### config.mk
export PLATFORM = asap7
export DESIGN_NAME = rx_deflusher_flat
export DESIGN_NICKNAME = d
export VERILOG_FILES = /design/src/rtl/rx_deflusher_if.sv /design/src/rtl/rx_deflusher.sv /design/src/flat_wrapper.sv
export SDC_FILE = /design/constraint.sdc
export NUM_CORES = 1
export LEC_CHECK = 0
export ABC_CLOCK_PERIOD_IN_PS = 410
export BUFFER_PORTS_ARGS = -buffer_cell BUFx2_ASAP7_75t_R
export CAP_MARGIN = 10
export CORE_MARGIN = 1.2
export CORE_UTILIZATION = 40
export CORNER = BC
export CTS_BUF_LIST = BUFx4_ASAP7_75t_R
export CTS_CLUSTER_SIZE = 24
export DETAILED_ROUTE_END_ITERATION = 12
export PLACE_DENSITY = 0.74
export SYNTH_ARGS = -nofsm -noshare
export SYNTH_HDL_FRONTEND = slang
export SYNTH_SLANG_ARGS = --single-unit
### constraint.sdc
# times in ps, capacitances in fF
create_clock -name clk -period 410 [get_ports clk]
set_input_delay 82 -clock clk [delete_from_list [all_inputs] [get_ports clk]]
set_output_delay 82 -clock clk [all_outputs]
set_load 2 [all_outputs]
### src/rtl/rx_deflusher_if.sv
// rx_deflusher_if: receive datapath bundle between the lane fifo and the upper receive layer
// Ports (slave = deflusher side):
//   in_enable        clock enable, no input consumed when low
//   in_rxdata        192-bit received word
//   in_rxdata_valid  in_rxdata carries a word
//   out_rxdata       de-flushed data word, held while not valid
//   out_rxdata_valid one-cycle qualifier for out_rxdata
//   out_flush        one-cycle pulse per removed flush sequence
//   out_esc_err      one-cycle pulse for an escape followed by an illegal word
//   out_flush_cnt    saturating count of removed flush sequences
`ifndef ESC_PACK
`define ESC_PACK {24{8'hE5}}
`endif
`ifndef FLUSH_PACK
`define FLUSH_PACK {24{8'hF1}}
`endif
interface rx_deflusher_if;
  logic         in_enable;
  logic [191:0] in_rxdata;
  logic         in_rxdata_valid;
  logic [191:0] out_rxdata;
  logic         out_rxdata_valid;
  logic         out_flush;
  logic         out_esc_err;
  logic [15:0]  out_flush_cnt;
  modport master (
    output in_enable, in_rxdata, in_rxdata_valid,
    input  out_rxdata, out_rxdata_valid, out_flush, out_esc_err, out_flush_cnt
  );
  modport slave (
    input  in_enable, in_rxdata, in_rxdata_valid,
    output out_rxdata, out_rxdata_valid, out_flush, out_esc_err, out_flush_cnt
  );
endinterface

### src/rtl/rx_deflusher.sv
// rx_deflusher: strips ESC/FLUSH sequences and collapses ESC/ESC back to one ESC data word
// Ports:
//   clk      datapath clock
//   reset_n  asynchronous active-low reset
//   rx       rx_deflusher_if slave: enable/word/valid in, data/valid/flush/esc_err/flush_cnt out
module rx_deflusher (
  input  logic           clk,
  input  logic           reset_n,
  rx_deflusher_if.slave  rx
);
  typedef enum logic {S_NORMAL = 1'b0, S_GOTESC = 1'b1} state_t;
  state_t       state_q;
  logic [191:0] data_q;
  logic         valid_q;
  logic         flush_q;
  logic         err_q;
  logic [15:0]  flush_cnt_q;
  logic [15:0]  flush_cnt_d;
  logic         accept;
  logic         is_esc;
  logic         is_flush;
  assign accept      = rx.in_enable && rx.in_rxdata_valid;
  assign is_esc      = rx.in_rxdata == `ESC_PACK;
  assign is_flush    = rx.in_rxdata == `FLUSH_PACK;
  assign flush_cnt_d = flush_cnt_q + {15'd0, flush_cnt_q != 16'hFFFF};
  always_ff @(posedge clk or negedge reset_n)
    if (!reset_n) begin
      state_q     <= S_NORMAL;
      data_q      <= '0;
      valid_q     <= 1'b0;
      flush_q     <= 1'b0;
      err_q       <= 1'b0;
      flush_cnt_q <= '0;
    end else begin
      valid_q <= 1'b0;
      flush_q <= 1'b0;
      err_q   <= 1'b0;
      if (accept)
        case (state_q)
          S_NORMAL:
            if (is_esc) state_q <= S_GOTESC;
            else begin
              data_q  <= rx.in_rxdata;
              valid_q <= 1'b1;
            end
          S_GOTESC: begin
            state_q <= S_NORMAL;
            if (is_flush) begin
              flush_q     <= 1'b1;
              flush_cnt_q <= flush_cnt_d;
            end else begin
              // an escaped ESC is the word itself; any other word drops the escape and is flagged
              data_q  <= rx.in_rxdata;
              valid_q <= 1'b1;
              err_q   <= !is_esc;
            end
          end
          default: state_q <= S_NORMAL;
        endcase
    end
  assign rx.out_rxdata       = data_q;
  assign rx.out_rxdata_valid = valid_q;
  assign rx.out_flush        = flush_q;
  assign rx.out_esc_err      = err_q;
  assign rx.out_flush_cnt    = flush_cnt_q;
endmodule

### src/flat_wrapper.sv
// flat-port wrapper written by rule: the top's interface ports become plain ports
module rx_deflusher_flat 
  (clk, reset_n, rx_in_enable, rx_in_rxdata, rx_in_rxdata_valid, rx_out_rxdata, rx_out_rxdata_valid, rx_out_flush, rx_out_esc_err, rx_out_flush_cnt);
  rx_deflusher_if rx_i ();
  input  logic clk;
  input  logic reset_n;
  input wire logic [$bits(rx_i.in_enable)-1:0] rx_in_enable;
  input wire logic [$bits(rx_i.in_rxdata)-1:0] rx_in_rxdata;
  input wire logic [$bits(rx_i.in_rxdata_valid)-1:0] rx_in_rxdata_valid;
  output wire logic [$bits(rx_i.out_rxdata)-1:0] rx_out_rxdata;
  output wire logic [$bits(rx_i.out_rxdata_valid)-1:0] rx_out_rxdata_valid;
  output wire logic [$bits(rx_i.out_flush)-1:0] rx_out_flush;
  output wire logic [$bits(rx_i.out_esc_err)-1:0] rx_out_esc_err;
  output wire logic [$bits(rx_i.out_flush_cnt)-1:0] rx_out_flush_cnt;
  assign rx_i.in_enable = rx_in_enable;
  assign rx_i.in_rxdata = rx_in_rxdata;
  assign rx_i.in_rxdata_valid = rx_in_rxdata_valid;
  assign rx_out_rxdata = rx_i.out_rxdata;
  assign rx_out_rxdata_valid = rx_i.out_rxdata_valid;
  assign rx_out_flush = rx_i.out_flush;
  assign rx_out_esc_err = rx_i.out_esc_err;
  assign rx_out_flush_cnt = rx_i.out_flush_cnt;
  rx_deflusher u_core (.clk(clk), .reset_n(reset_n), .rx(rx_i));
endmodule
# Word level (Yosys, flattened, before mapping)

Index checks and enable logic that the tools add are counted.

Output and inout bits: 211
Logic and storage cells: 32
Register bits: 212

Multiplexer cells: 15
Eq/ne operators: 5
Add/subtract/negate cells: 1
Bitwise logic cells: 1
Reductions and logical operators: 4

Operators by type and width:

| cell                                          | count |
|---|---|
| equality test 192 bit, second input constant  | 2 |
| two-way mux 192 bit                           | 2 |
| case mux 192 bit (2 select lines)             | 1 |
| adder 16 x 1 -> 16 bit                        | 1 |
| inequality test 16 bit, second input constant | 1 |
| two-way mux 1 bit                             | 10 |
| AND reduction 3 bit                           | 2 |
| inequality test 2 bit, second input constant  | 2 |
| case mux 1 bit (2 select lines)               | 2 |
| logical AND 1 bit                             | 1 |
| logical NOT 1 bit                             | 1 |
| inverter 1 bit                                | 1 |

# Longest topological paths before layout

Gate-level depths: netlist of the first run.

Word-level depth: 5
Depth in mapped cells: 9
Mapped depth without buffers: 7

# Worst setup path after synthesis of the first run

Ideal clock, no wire load.

Path type: input port to flip-flop
From: input rx_in_rxdata[144]
To: register u_core.flush_cnt_q[2], in the netlist u_core.rx.out_flush_cnt[2]
Library setup time: 14.7 ps
Data arrival time: 285.2 ps
Data required time: 395.3 ps
Stages on the path: 8
Path buffers: 1
Slack: 110.1 ps
Cells stage by stage: AND4x1 AND5x1 AND5x1 AND4x1 AND4x1 BUFx2 AND3x1 XNOR2x2

Longest elaborated chain between the ends: 2

RTL lines:

| element                                | line               | RTL |
|---|---|---|
| from (decl)                            | flat_wrapper.sv:8  | `input wire logic [$bits(rx_i.in_rxdata)-1:0] rx_in_rxdata;` |
| equality test 192 bit (no source line) | -                  |  |
| AND reduction 3 bit (no source line)   | -                  |  |
| to (signal assigned)                   | rx_deflusher.sv:50 | `flush_cnt_q <= flush_cnt_d;` |
| to (decl)                              | rx_deflusher.sv:17 | `logic [15:0] flush_cnt_q;` |

No other way between the ends.
A chain may end at the register's enable or synchronous reset.

# Worst setup path after layout of the first run

From: input rx_in_rxdata[130]
To: register u_core.data_q[9], in the netlist u_core.rx.out_rxdata[9]

Longest elaborated chain between the ends: 3
Elaborated cells on any way between the ends: 5

RTL lines:

| element                                  | line               | RTL |
|---|---|---|
| equality test 192 bit (no source line)   | -                  |  |
| inequality test 2 bit (no source line)   | -                  |  |
| AND reduction 3 bit (no source line) (*) | -                  |  |
| to (signal assigned)                     | rx_deflusher.sv:43 | `data_q <= rx.in_rxdata;` |
| to (signal assigned)                     | rx_deflusher.sv:53 | `data_q <= rx.in_rxdata;` |
| to (decl)                                | rx_deflusher.sv:13 | `logic [191:0] data_q;` |

Every way passes the cells marked *; elsewhere a longest branch is shown, timed or not.

==> reports/metrics.yaml, run 1 <==
clock.fmax_mhz: 3430
r2r_cells: 7
yosysUniqueCellTypes: 23
post_drt_wl_per_cell_um: 2.69
grt_pass1_vias: 12556
dr.pass1.iters: 6
cts_sinks: 212
grt_pass1_wl_mm: 7.33
seq_area_frac_synth_pct: 51.6
tritoncts: "built"
area_growth_pct: 28.8
die_h_um: 22.1
cts_made_buffers: 38
synth_top_cell_by_area: "DFFASRHQNx1"
cp_max_fo: 48
relSlewSlack_pct: 13.4
fin_cells: 1896
slowest_delay_ps: 42
maxCapViolCount: 0
critPathKind: "in -> reg"
peakVddDrop_mv: 2.29
portBuffers: 406
cp_cell_sequence: "BUFx2 > AND4x1 > AND5x1 > AND5x1 > AND5x1 > OA211x2 > BUFx3 > OR3x1 > OA21x2"
num-fill-cells: 2115
clock_path_buffers: 3
synthesis.instances: 1122
first_iter_violations: 383
fin_util_pct: 52.5
sw_frac_of_total_pct: 31.0
syn-mean-instance-area_um2: 0.139
place_inst: 1836
syn-cell-area_um2: 156
h-tree-depth: 2
rows: 72
n_antenna_cell: 0
vias_per_cell: 7.29
drive_gt1_share_pct: 39.8
hpwl_mm: 3.99
start_util_pct: 40.8
cts-resized-gates: 0
endpoint_kind: "flip-flop"
synthFlopType: "DFFASRHQNx1"
holdBufCountCts: 0
num_vias: 13826
crit_required_ps: 463
maxSlewViolCount: 0
ys_warn_count: 1
cts_setup_buffers: 0
outcome: "finished, final reports clean"
whs_ps: 39.9
path_common_cell: "AND5x1"
post-synth-top-count-cell: "INVx1"
pwr_density_cell_mw_per_mm2: 9670
p_sw_uw: 602
timing.final.setup_violations: 0
hold_viol_final: 0
fin_crit_ps: 292
p_leak_uw: 0.0978
path_delay_family: "simple AND/OR/NAND/NOR gates"
grtUsageTotal_pct: 12.1
gp_congestion: 0.598
ios: 407
r2r_slack_ps: 155
cp.arrival_ps: 344
p_total_uw: 1940
grt_max_degree: 120
hold_class: "in -> async"
die_x_um: 22.1
worst_setup_path_start_kind: "primary input"
tightestPinTransition_ps: 277
fin_nets: 1928
netlist_top_cells_count: "253 x INVx1, 212 x DFFASRHQNx1, 194 x OA21x2"
synthArstFlopShare_pct: 100
ant_nets: 0
core_area_um2: 382
power_frac_comb_pct: 27.4
rsz0062_at_grt: "false"
crit_slowest_cell: "BUFx3"
clock_latency_ps: 68
routed_wl_mm: 5.11
multi_input_area_um2: 58.3
power.share.sequential_pct: 42.0
tns_ps: 0
path_clk_slew_ps: 13
synth_top_area_share_pct: 51.6
dieArea_um2: 490
cts-root-buf: "BUFx4"
worst-path-stages: 9
overflow: 0
p_clk_share_pct: 30.5
skew_ps: 3.24
internal-power_uw: 1340
seqCellArea_um2: 80.4
crit_buf_inv: 2
synth_area_leaders: "DFFASRHQNx1 52%, OA21x2 13%, OR3x1 11%"
fin_crit_sh_pct: 71.1
ys_ff_latch: 212
post-route-drc-count: 0
==> placed cells by master (no fill, tap or decap), drive strengths merged <==
master	synthesis	routed
AOI21	1	1
BUF	64	475
OA21	194	194
NOR2	29	29
AND5	37	37
INV	253	261
AND4	68	68
NAND2	3	3
AND3	18	18
AO21	2	2
XNOR2	12	12
DFFASRHQN	212	212
NOR3	1	1
OA211	1	1
OR3	193	193
AND2	6	6
TIEHI	1	212
OR5	7	7
OR4	19	19
OAI21	1	1
==> state kept, by name (all words and copies together) (netlist names) <==
register and count:
u_core.rx.out_esc_err 1, u_core.rx.out_rxdata_valid 1, u_core.rx.out_flush_cnt 16, u_core.rx.out_flush 1, u_core.state_q 1, u_core.rx.out_rxdata 192
==> cell type report <==
cell class | instances | area share [%]
multi-input combinational | 592 | 29.1
tie | 212 | 4.62
timing repair buffer | 423 | 15.7
inverter | 253 | 5.52
sequential | 212 | 40.1
clock buffer | 52 | 2.65
tap | 144 | 2.09
clock inverter | 8 | 0.233
==> final timing paths <==
kind                                            startpoint                     endpoint
worst max register to register  u_core.rx.out_flush_cnt[6]  u_core.rx.out_flush_cnt[11]
max in group asynchronous                          reset_n     u_core.rx.out_rxdata[94]
worst max-delay path                     rx_in_rxdata[130]      u_core.rx.out_rxdata[9]
worst min-delay path                               reset_n      u_core.rx.out_rxdata[9]
worst min register to register    u_core.rx.out_rxdata[81]     u_core.rx.out_rxdata[81]
min in group clk                         rx_in_rxdata[171]    u_core.rx.out_rxdata[171]
==> per-layer routing <==
layer | wire [um] | up-vias | GRT usage, %
M6 | 0 | 0 | 0
M3 | 2300 | 1332 | 23.3
M7 | 0 | - | 0
M2 | 1680 | 7411 | 26.1
M1 | - | 4792 | -
M4 | 835 | 291 | 6.14
M5 | 301 | 0 | 4.25
==> cell families (layout without fill, tap and decap cells) <==
kind of cell           after synthesis  count (layout)  share of synthesized area [%]
buffers and inverters              317             736                           11.0
XOR/XNOR                            12              12                           1.24
AO/OA/AOI/OAI                      199             199                           13.1
other                                1             212                         0.0281
flip-flops                         212             212                           51.6
AND/OR/NAND/NOR                    381             381                           23.1
==> power by group through the flow <==
stage / combinational (uW) / clock (uW) / sequential [uW]
3_5_place_dp: 528 / 0 / 830
3_3_place_gp: 526 / 0 / 829
5_1_grt: 556 / 623 / 819
4_1_cts: 531 / 594 / 815
6_report: 532 / 592 / 815
2_1_floorplan: 303 / 0 / 826
==> through the flow <==
stage | cell area [um2] | setup slack (ps)
final | 201 | 118
after global routing | 201 | 119
after CTS | 201 | 130
after detailed placement | 195 | 58.8
after global placement | 195 | 61.5
after floorplan | 165 | 110
Power figures use the tool's default switching activity.
==> inputs of run 2 (changes only) <==
--- a/config.mk
+++ b/config.mk
@@ -5,7 +5,7 @@
 export SDC_FILE = /design/constraint.sdc
 export NUM_CORES = 1
 export LEC_CHECK = 0
-export ABC_CLOCK_PERIOD_IN_PS = 410
+export ABC_CLOCK_PERIOD_IN_PS = 295
 export BUFFER_PORTS_ARGS = -buffer_cell BUFx2_ASAP7_75t_R
 export CAP_MARGIN = 10
 export CORE_MARGIN = 1.2
==> constraint.sdc (replaced) <==
# times in ps, capacitances in fF
create_clock -name clk -period 295 [get_ports clk]
set_input_delay 59 -clock clk [delete_from_list [all_inputs] [get_ports clk]]
set_output_delay 59 -clock clk [all_outputs]
set_load 2 [all_outputs]
==> run 2 against run 1 <==
Compared with the run above: flip-flop and latch count is the same; register-to-register slack worse by 110 ps; die area unchanged; final area is 3.5% higher; worst setup slack worse by 88 ps; sequential power is 39% higher; sequential share of layout area shrank 1.4 points; clock power rose by 42%.
==> reports/metrics.yaml, run 2 (synthesis gave the netlist of run 1 again) <==
cts_setup_buffers: 0
worst_setup_path_start_kind: "primary input"
placed_area_um2: 202
cp.arrival_ps: 328
portBuffers: 406
dieArea_um2: 490
start_util_pct: 40.8
slowest_delay_ps: 35
clock_path_buffers: 3
grtUsageTotal_pct: 12.5
cts_made_buffers: 38
dr.pass1.iters: 4
routed_wl_mm: 5.24
post-route-drc-count: 0
drt-m2-wl_mm: 1.69
fin_cells: 1965
p_total_uw: 2730
vias_per_cell: 7.25
tightestPinTransition_ps: 299
ios: 407
area_growth_pct: 33.3
seqCellArea_um2: 80.4
fin_nets: 1996
die_h_um: 22.1
overflow: 0
critPathKind: "in -> reg"
cts_sinks: 212
grt_max_degree: 114
hpwl_mm: 4.18
num_vias: 14244
post_drt_wl_per_cell_um: 2.67
fin_crit_sh_pct: 89.6
cts-root-buf: "BUFx4"
hold_class: "in -> reg"
clock.fmax_mhz: 3790
endpoint_kind: "flip-flop"
r2r_slack_ps: 41
core_area_um2: 382
num-fill-cells: 2073
rsz0062_at_grt: "false"
cp_cell_sequence: "BUFx2 > AND4x1 > AND5x1 > AND5x1 > AND4x1 > OA211x2 > NOR2x2 > BUFx6f > OA21x2"
p_leak_uw: 0.105
gp_congestion: 0.618
hold_viol_final: 0
first_iter_violations: 408
pwr_density_cell_mw_per_mm2: 13200
crit_buf_inv: 2
crit_required_ps: 359
path_delay_family: "simple AND/OR/NAND/NOR gates"
maxSlewViolCount: 0
fin_crit_ps: 264
largest_reg_flops: 192
relSlewSlack_pct: 6.47
post-place-ws_ps: -9.54
place_inst: 1902
tns_ps: 0
outcome: "finished, final reports clean"
ant_nets: 0
final_common_cell: "BUFx2"
timing.final.setup_violations: 0
fin_ws_ps: 30.8
crit_slowest_cell: "OA21x2"
final_cell_mix: "407 x BUFx2, 253 x INVx1, 212 x DFFASRHQNx1, 212 x TIEHIx1, 194 x OA21x2"
grt_pass1_vias: 12729
clock_latency_ps: 73
die_x_um: 22.1
multi_input_area_um2: 58.3
drive_gt1_share_pct: 42.1
rows: 72
path_clk_slew_ps: 13
cp_max_fo: 55
dr_wl_m4_um: 848
wl_m3_mm: 2.35
grt_pass1_wl_mm: 7.46
post-route-cell-area_um2: 208
maxCapViolCount: 0
peakVddDrop_mv: 3.73
tritoncts: "built"
skew_ps: 5.24
h-tree-depth: 2
n_antenna_cell: 0
## run 2: final cells by class
cell class	count	share of cell area (%)
tap	144	2.02
sequential	212	38.7
tie	212	4.47
multi-input combinational	592	28.1
clock buffer	54	2.65
clock inverter	7	0.197
inverter	253	5.33
timing repair buffer	491	18.5
## run 2: metal layers
| layer | vias up | share of wire (%) | track usage, % |
|---|---|---|---|
| M5 | 0 | 6.8 | 4.95 |
| M4 | 303 | 16 | 6.50 |
| M7 | - | 0 | 0 |
| M1 | 4929 | - | - |
| M2 | 7698 | 32 | 26.7 |
| M3 | 1314 | 45 | 23.5 |
| M6 | 0 | 0 | 0 |
## run 2: tightest hold or removal path: cells and delay by family
kind | cells | cell delay (ps)
buf+inv | 1 | 12
simple gates | 1 | 18
compound gates | 1 | 12
## run 2: worst paths after layout
path,start,end,cells after the start
min in group asynchronous,reset_n,u_core.rx.out_rxdata[8],3
setup / recovery,rx_in_rxdata[144],u_core.rx.out_rxdata[136],9
max in group asynchronous,reset_n,u_core.rx.out_rxdata[111],4
hold reg to reg,u_core.rx.out_rxdata[77],u_core.rx.out_rxdata[77],2
hold / removal,rx_in_rxdata[179],u_core.rx.out_rxdata[179],3
setup reg to reg,u_core.rx.out_flush_cnt[6],u_core.rx.out_flush_cnt[10],8
## run 2: power breakdown
part / total [uW] / leakage (uW) / internal, uW / switching, uW
registers: 1130 / 0.0259 / 1090 / 38.9
logic: 761 / 0.0747 / 358 / 403
clock network: 839 / 0.00434 / 438 / 401
total: 2730 / 0.105 / 1890 / 843
## run 2: repair_timing
| item | 4_1_cts | 5_1_grt |
|---|---|---|
| gates resized for setup | 0 | 0 |
| hold buffers | 1 | 1 |
| hold endpoints to repair | 14 | 1 |
## run 2: through the flow
step	utilization [%]	hold slack, ps
finish	54.3	14.9
global route	54.3	9.71
global placement	52.8	48.7
detailed placement	52.8	48.6
floorplan	-	42.1
CTS	54.3	3.17
==> inputs of run 3 (changes only) <==
--- a/config.mk
+++ b/config.mk
@@ -5,7 +5,7 @@
 export SDC_FILE = /design/constraint.sdc
 export NUM_CORES = 1
 export LEC_CHECK = 0
-export ABC_CLOCK_PERIOD_IN_PS = 295
+export ABC_CLOCK_PERIOD_IN_PS = 235
 export BUFFER_PORTS_ARGS = -buffer_cell BUFx2_ASAP7_75t_R
 export CAP_MARGIN = 10
 export CORE_MARGIN = 1.2
@@ -14,7 +14,7 @@
 export CTS_BUF_LIST = BUFx4_ASAP7_75t_R
 export CTS_CLUSTER_SIZE = 24
 export DETAILED_ROUTE_END_ITERATION = 12
-export PLACE_DENSITY = 0.74
+export PLACE_DENSITY = 0.77
 export SYNTH_ARGS = -nofsm -noshare
 export SYNTH_HDL_FRONTEND = slang
 export SYNTH_SLANG_ARGS = --single-unit
==> constraint.sdc (replaced) <==
# times in ps, capacitances in fF
create_clock -name clk -period 235 [get_ports clk]
set_input_delay 47 -clock clk [delete_from_list [all_inputs] [get_ports clk]]
set_output_delay 47 -clock clk [all_outputs]
set_load 2 [all_outputs]
==> run 3 against run 2 <==
Compared with the run above: wire length is 2.7% higher; cell count grew 5.8%; sequential share of layout area fell by 1.8 points; combinational power up 31%; non-clock buffer count up 108; register-to-register slack got worse by 41 ps; count of clock-buffer cells in the layout is 3 lower; first-iteration DRC count fell by 11%; core utilization is 2.7 points higher; clock power rose by 26%; via count grew 3.1%; sequential power up 26%; highest routed layer is now M6.
==> reports/metrics.yaml, run 3 (synthesis gave the netlist of run 1 again) <==
drt-m2-wl_mm: 1.62
vias_per_cell: 7.06
post-route-cell-area_um2: 218
cp.arrival_ps: 290
critPathKind: "reg -> reg"
final_cell_mix: "406 x BUFx2, 253 x INVx1, 212 x DFFASRHQNx1, 212 x TIEHIx1, 194 x OA21x2"
num_vias: 14687
largest_reg_flops: 192
p_total_uw: 3490
crit_slowest_cell: "DFFASRHQNx1"
crit_required_ps: 290
timing.final.setup_violations: 0
dieArea_um2: 490
first_iter_violations: 365
die_x_um: 22.1
peakVddDrop_mv: 4.52
worst_setup_path_start_kind: "flip-flop"
routed_wl_mm: 5.38
slowest_delay_ps: 44
hold_class: "in -> reg"
grt_pass1_wl_mm: 7.73
ios: 407
cts-resized-gates: 0
n_antenna_cell: 0
post-route-drc-count: 0
skew_ps: 4.22
pwr_density_cell_mw_per_mm2: 16000
cp_max_fo: 4
die_h_um: 22.1
core_area_um2: 382
p_leak_uw: 0.113
portBuffers: 406
clock_latency_ps: 69
placed_area_um2: 211
outcome: "finished, final reports clean"
cts_made_buffers: 38
grt_pass1_vias: 13387
clock_path_buffers: 3
tns_ps: 0
drive_gt1_share_pct: 45.6
grt_max_degree: 77
maxSlewViolCount: 0
cts_sinks: 212
ant_nets: 0
dr.pass1.iters: 4
tightestPinTransition_ps: 133
overflow: 0
relSlewSlack_pct: 58.4
hpwl_mm: 4.41
h-tree-depth: 2
dr_wl_m4_um: 930
path_clk_slew_ps: 15
hold_viol_final: 0
fin_ws_ps: 0.190
tritoncts: "built"
wl_m3_mm: 2.47
cp_cell_sequence: "OR5x1 > OR5x1 > OR3x1 > NAND2x1 > NOR2x1 > AND3x1 > BUFx3 > NOR2x1"
endpoint_kind: "flip-flop"
cts-root-buf: "BUFx4"
grtUsageTotal_pct: 12.9
clock.fmax_mhz: 4260
post_drt_wl_per_cell_um: 2.59
fin_crit_ps: 235
crit_buf_inv: 1
area_growth_pct: 39.9
start_util_pct: 40.8
fin_util_pct: 57.0
fin_crit_sh_pct: 99.9
final_common_cell: "BUFx2"
fin_nets: 2104
rows: 72
path_delay_family: "simple AND/OR/NAND/NOR gates"
gp_congestion: 0.633
maxCapViolCount: 0
post-place-ws_ps: -56.4
-- run 3: cell types whose count changed in the layout (fill, tap and decap cells not counted), sizes merged --
cell,change
BUF,+105
INV,+9
-- run 3: path summary, 6_finish.rpt --
kind,startpoint,to,slack (ps),cells past startpoint
max,u_core.rx.out_flush_cnt[6],u_core.rx.out_flush_cnt[10],0.2,8
min,rx_in_rxdata[95],u_core.rx.out_rxdata[95],5,3
max reg2reg,u_core.rx.out_flush_cnt[6],u_core.rx.out_flush_cnt[10],0.2,8
min reg2reg,u_core.rx.out_rxdata[187],u_core.rx.out_rxdata[187],49,2
max in group asynchronous,reset_n,u_core.rx.out_rxdata[33],139,3
min in group asynchronous,reset_n,u_core.rx.out_rxdata[70],7,2
-- run 3: report_power, final --
group          switching [uW]  internal, uW
registers                49.0          1370
logic                     517           488
clock network             532           532
total                    1100          2390
-- run 3: layer usage --
layer  track usage, %  share of wire, %  vias up
M5               4.80               6.5        2
M1                  -                 -     5151
M7                  0                 0        -
M6                  0              0.13        0
M2               27.3                30     7724
M4               6.04                17      284
M3               25.3                46     1526
-- run 3: repair_timing --
action	in CTS	in global routing
pin swaps	1	5
setup buffers	1	3
hold buffers	1	0
endpoints found under the setup margin	3	4
hold endpoints to repair	31	0
-- run 3: worst reg2reg max path, stage by stage, from the launching register on --
cell and delay (ps):
DFFASRHQNx1 44, OR5x1 38, OR5x1 37, OR3x1 29, NAND2x1 15, NOR2x1 17, AND3x1 19, BUFx3 14
NOR2x1 7
-- run 3: layout make-up --
cell class / instances / area (um2)
fill: 2011 / 164
sequential: 212 / 80.4
multi-input combinational: 592 / 58.5
timing repair buffer: 599 / 48.3
inverter: 253 / 11.1
tie: 212 / 9.27
clock buffer: 51 / 5.21
tap: 144 / 4.20
clock inverter: 16 / 0.933
-- run 3: stage by stage --
stage          hold slack, ps  cells
2_1_floorplan            30.1   1333
3_3_place_gp             48.6   2007
3_5_place_dp             48.6   2007
4_1_cts                  1.98   2076
5_1_grt                 0.359   2079
6_report                 5.33   2079
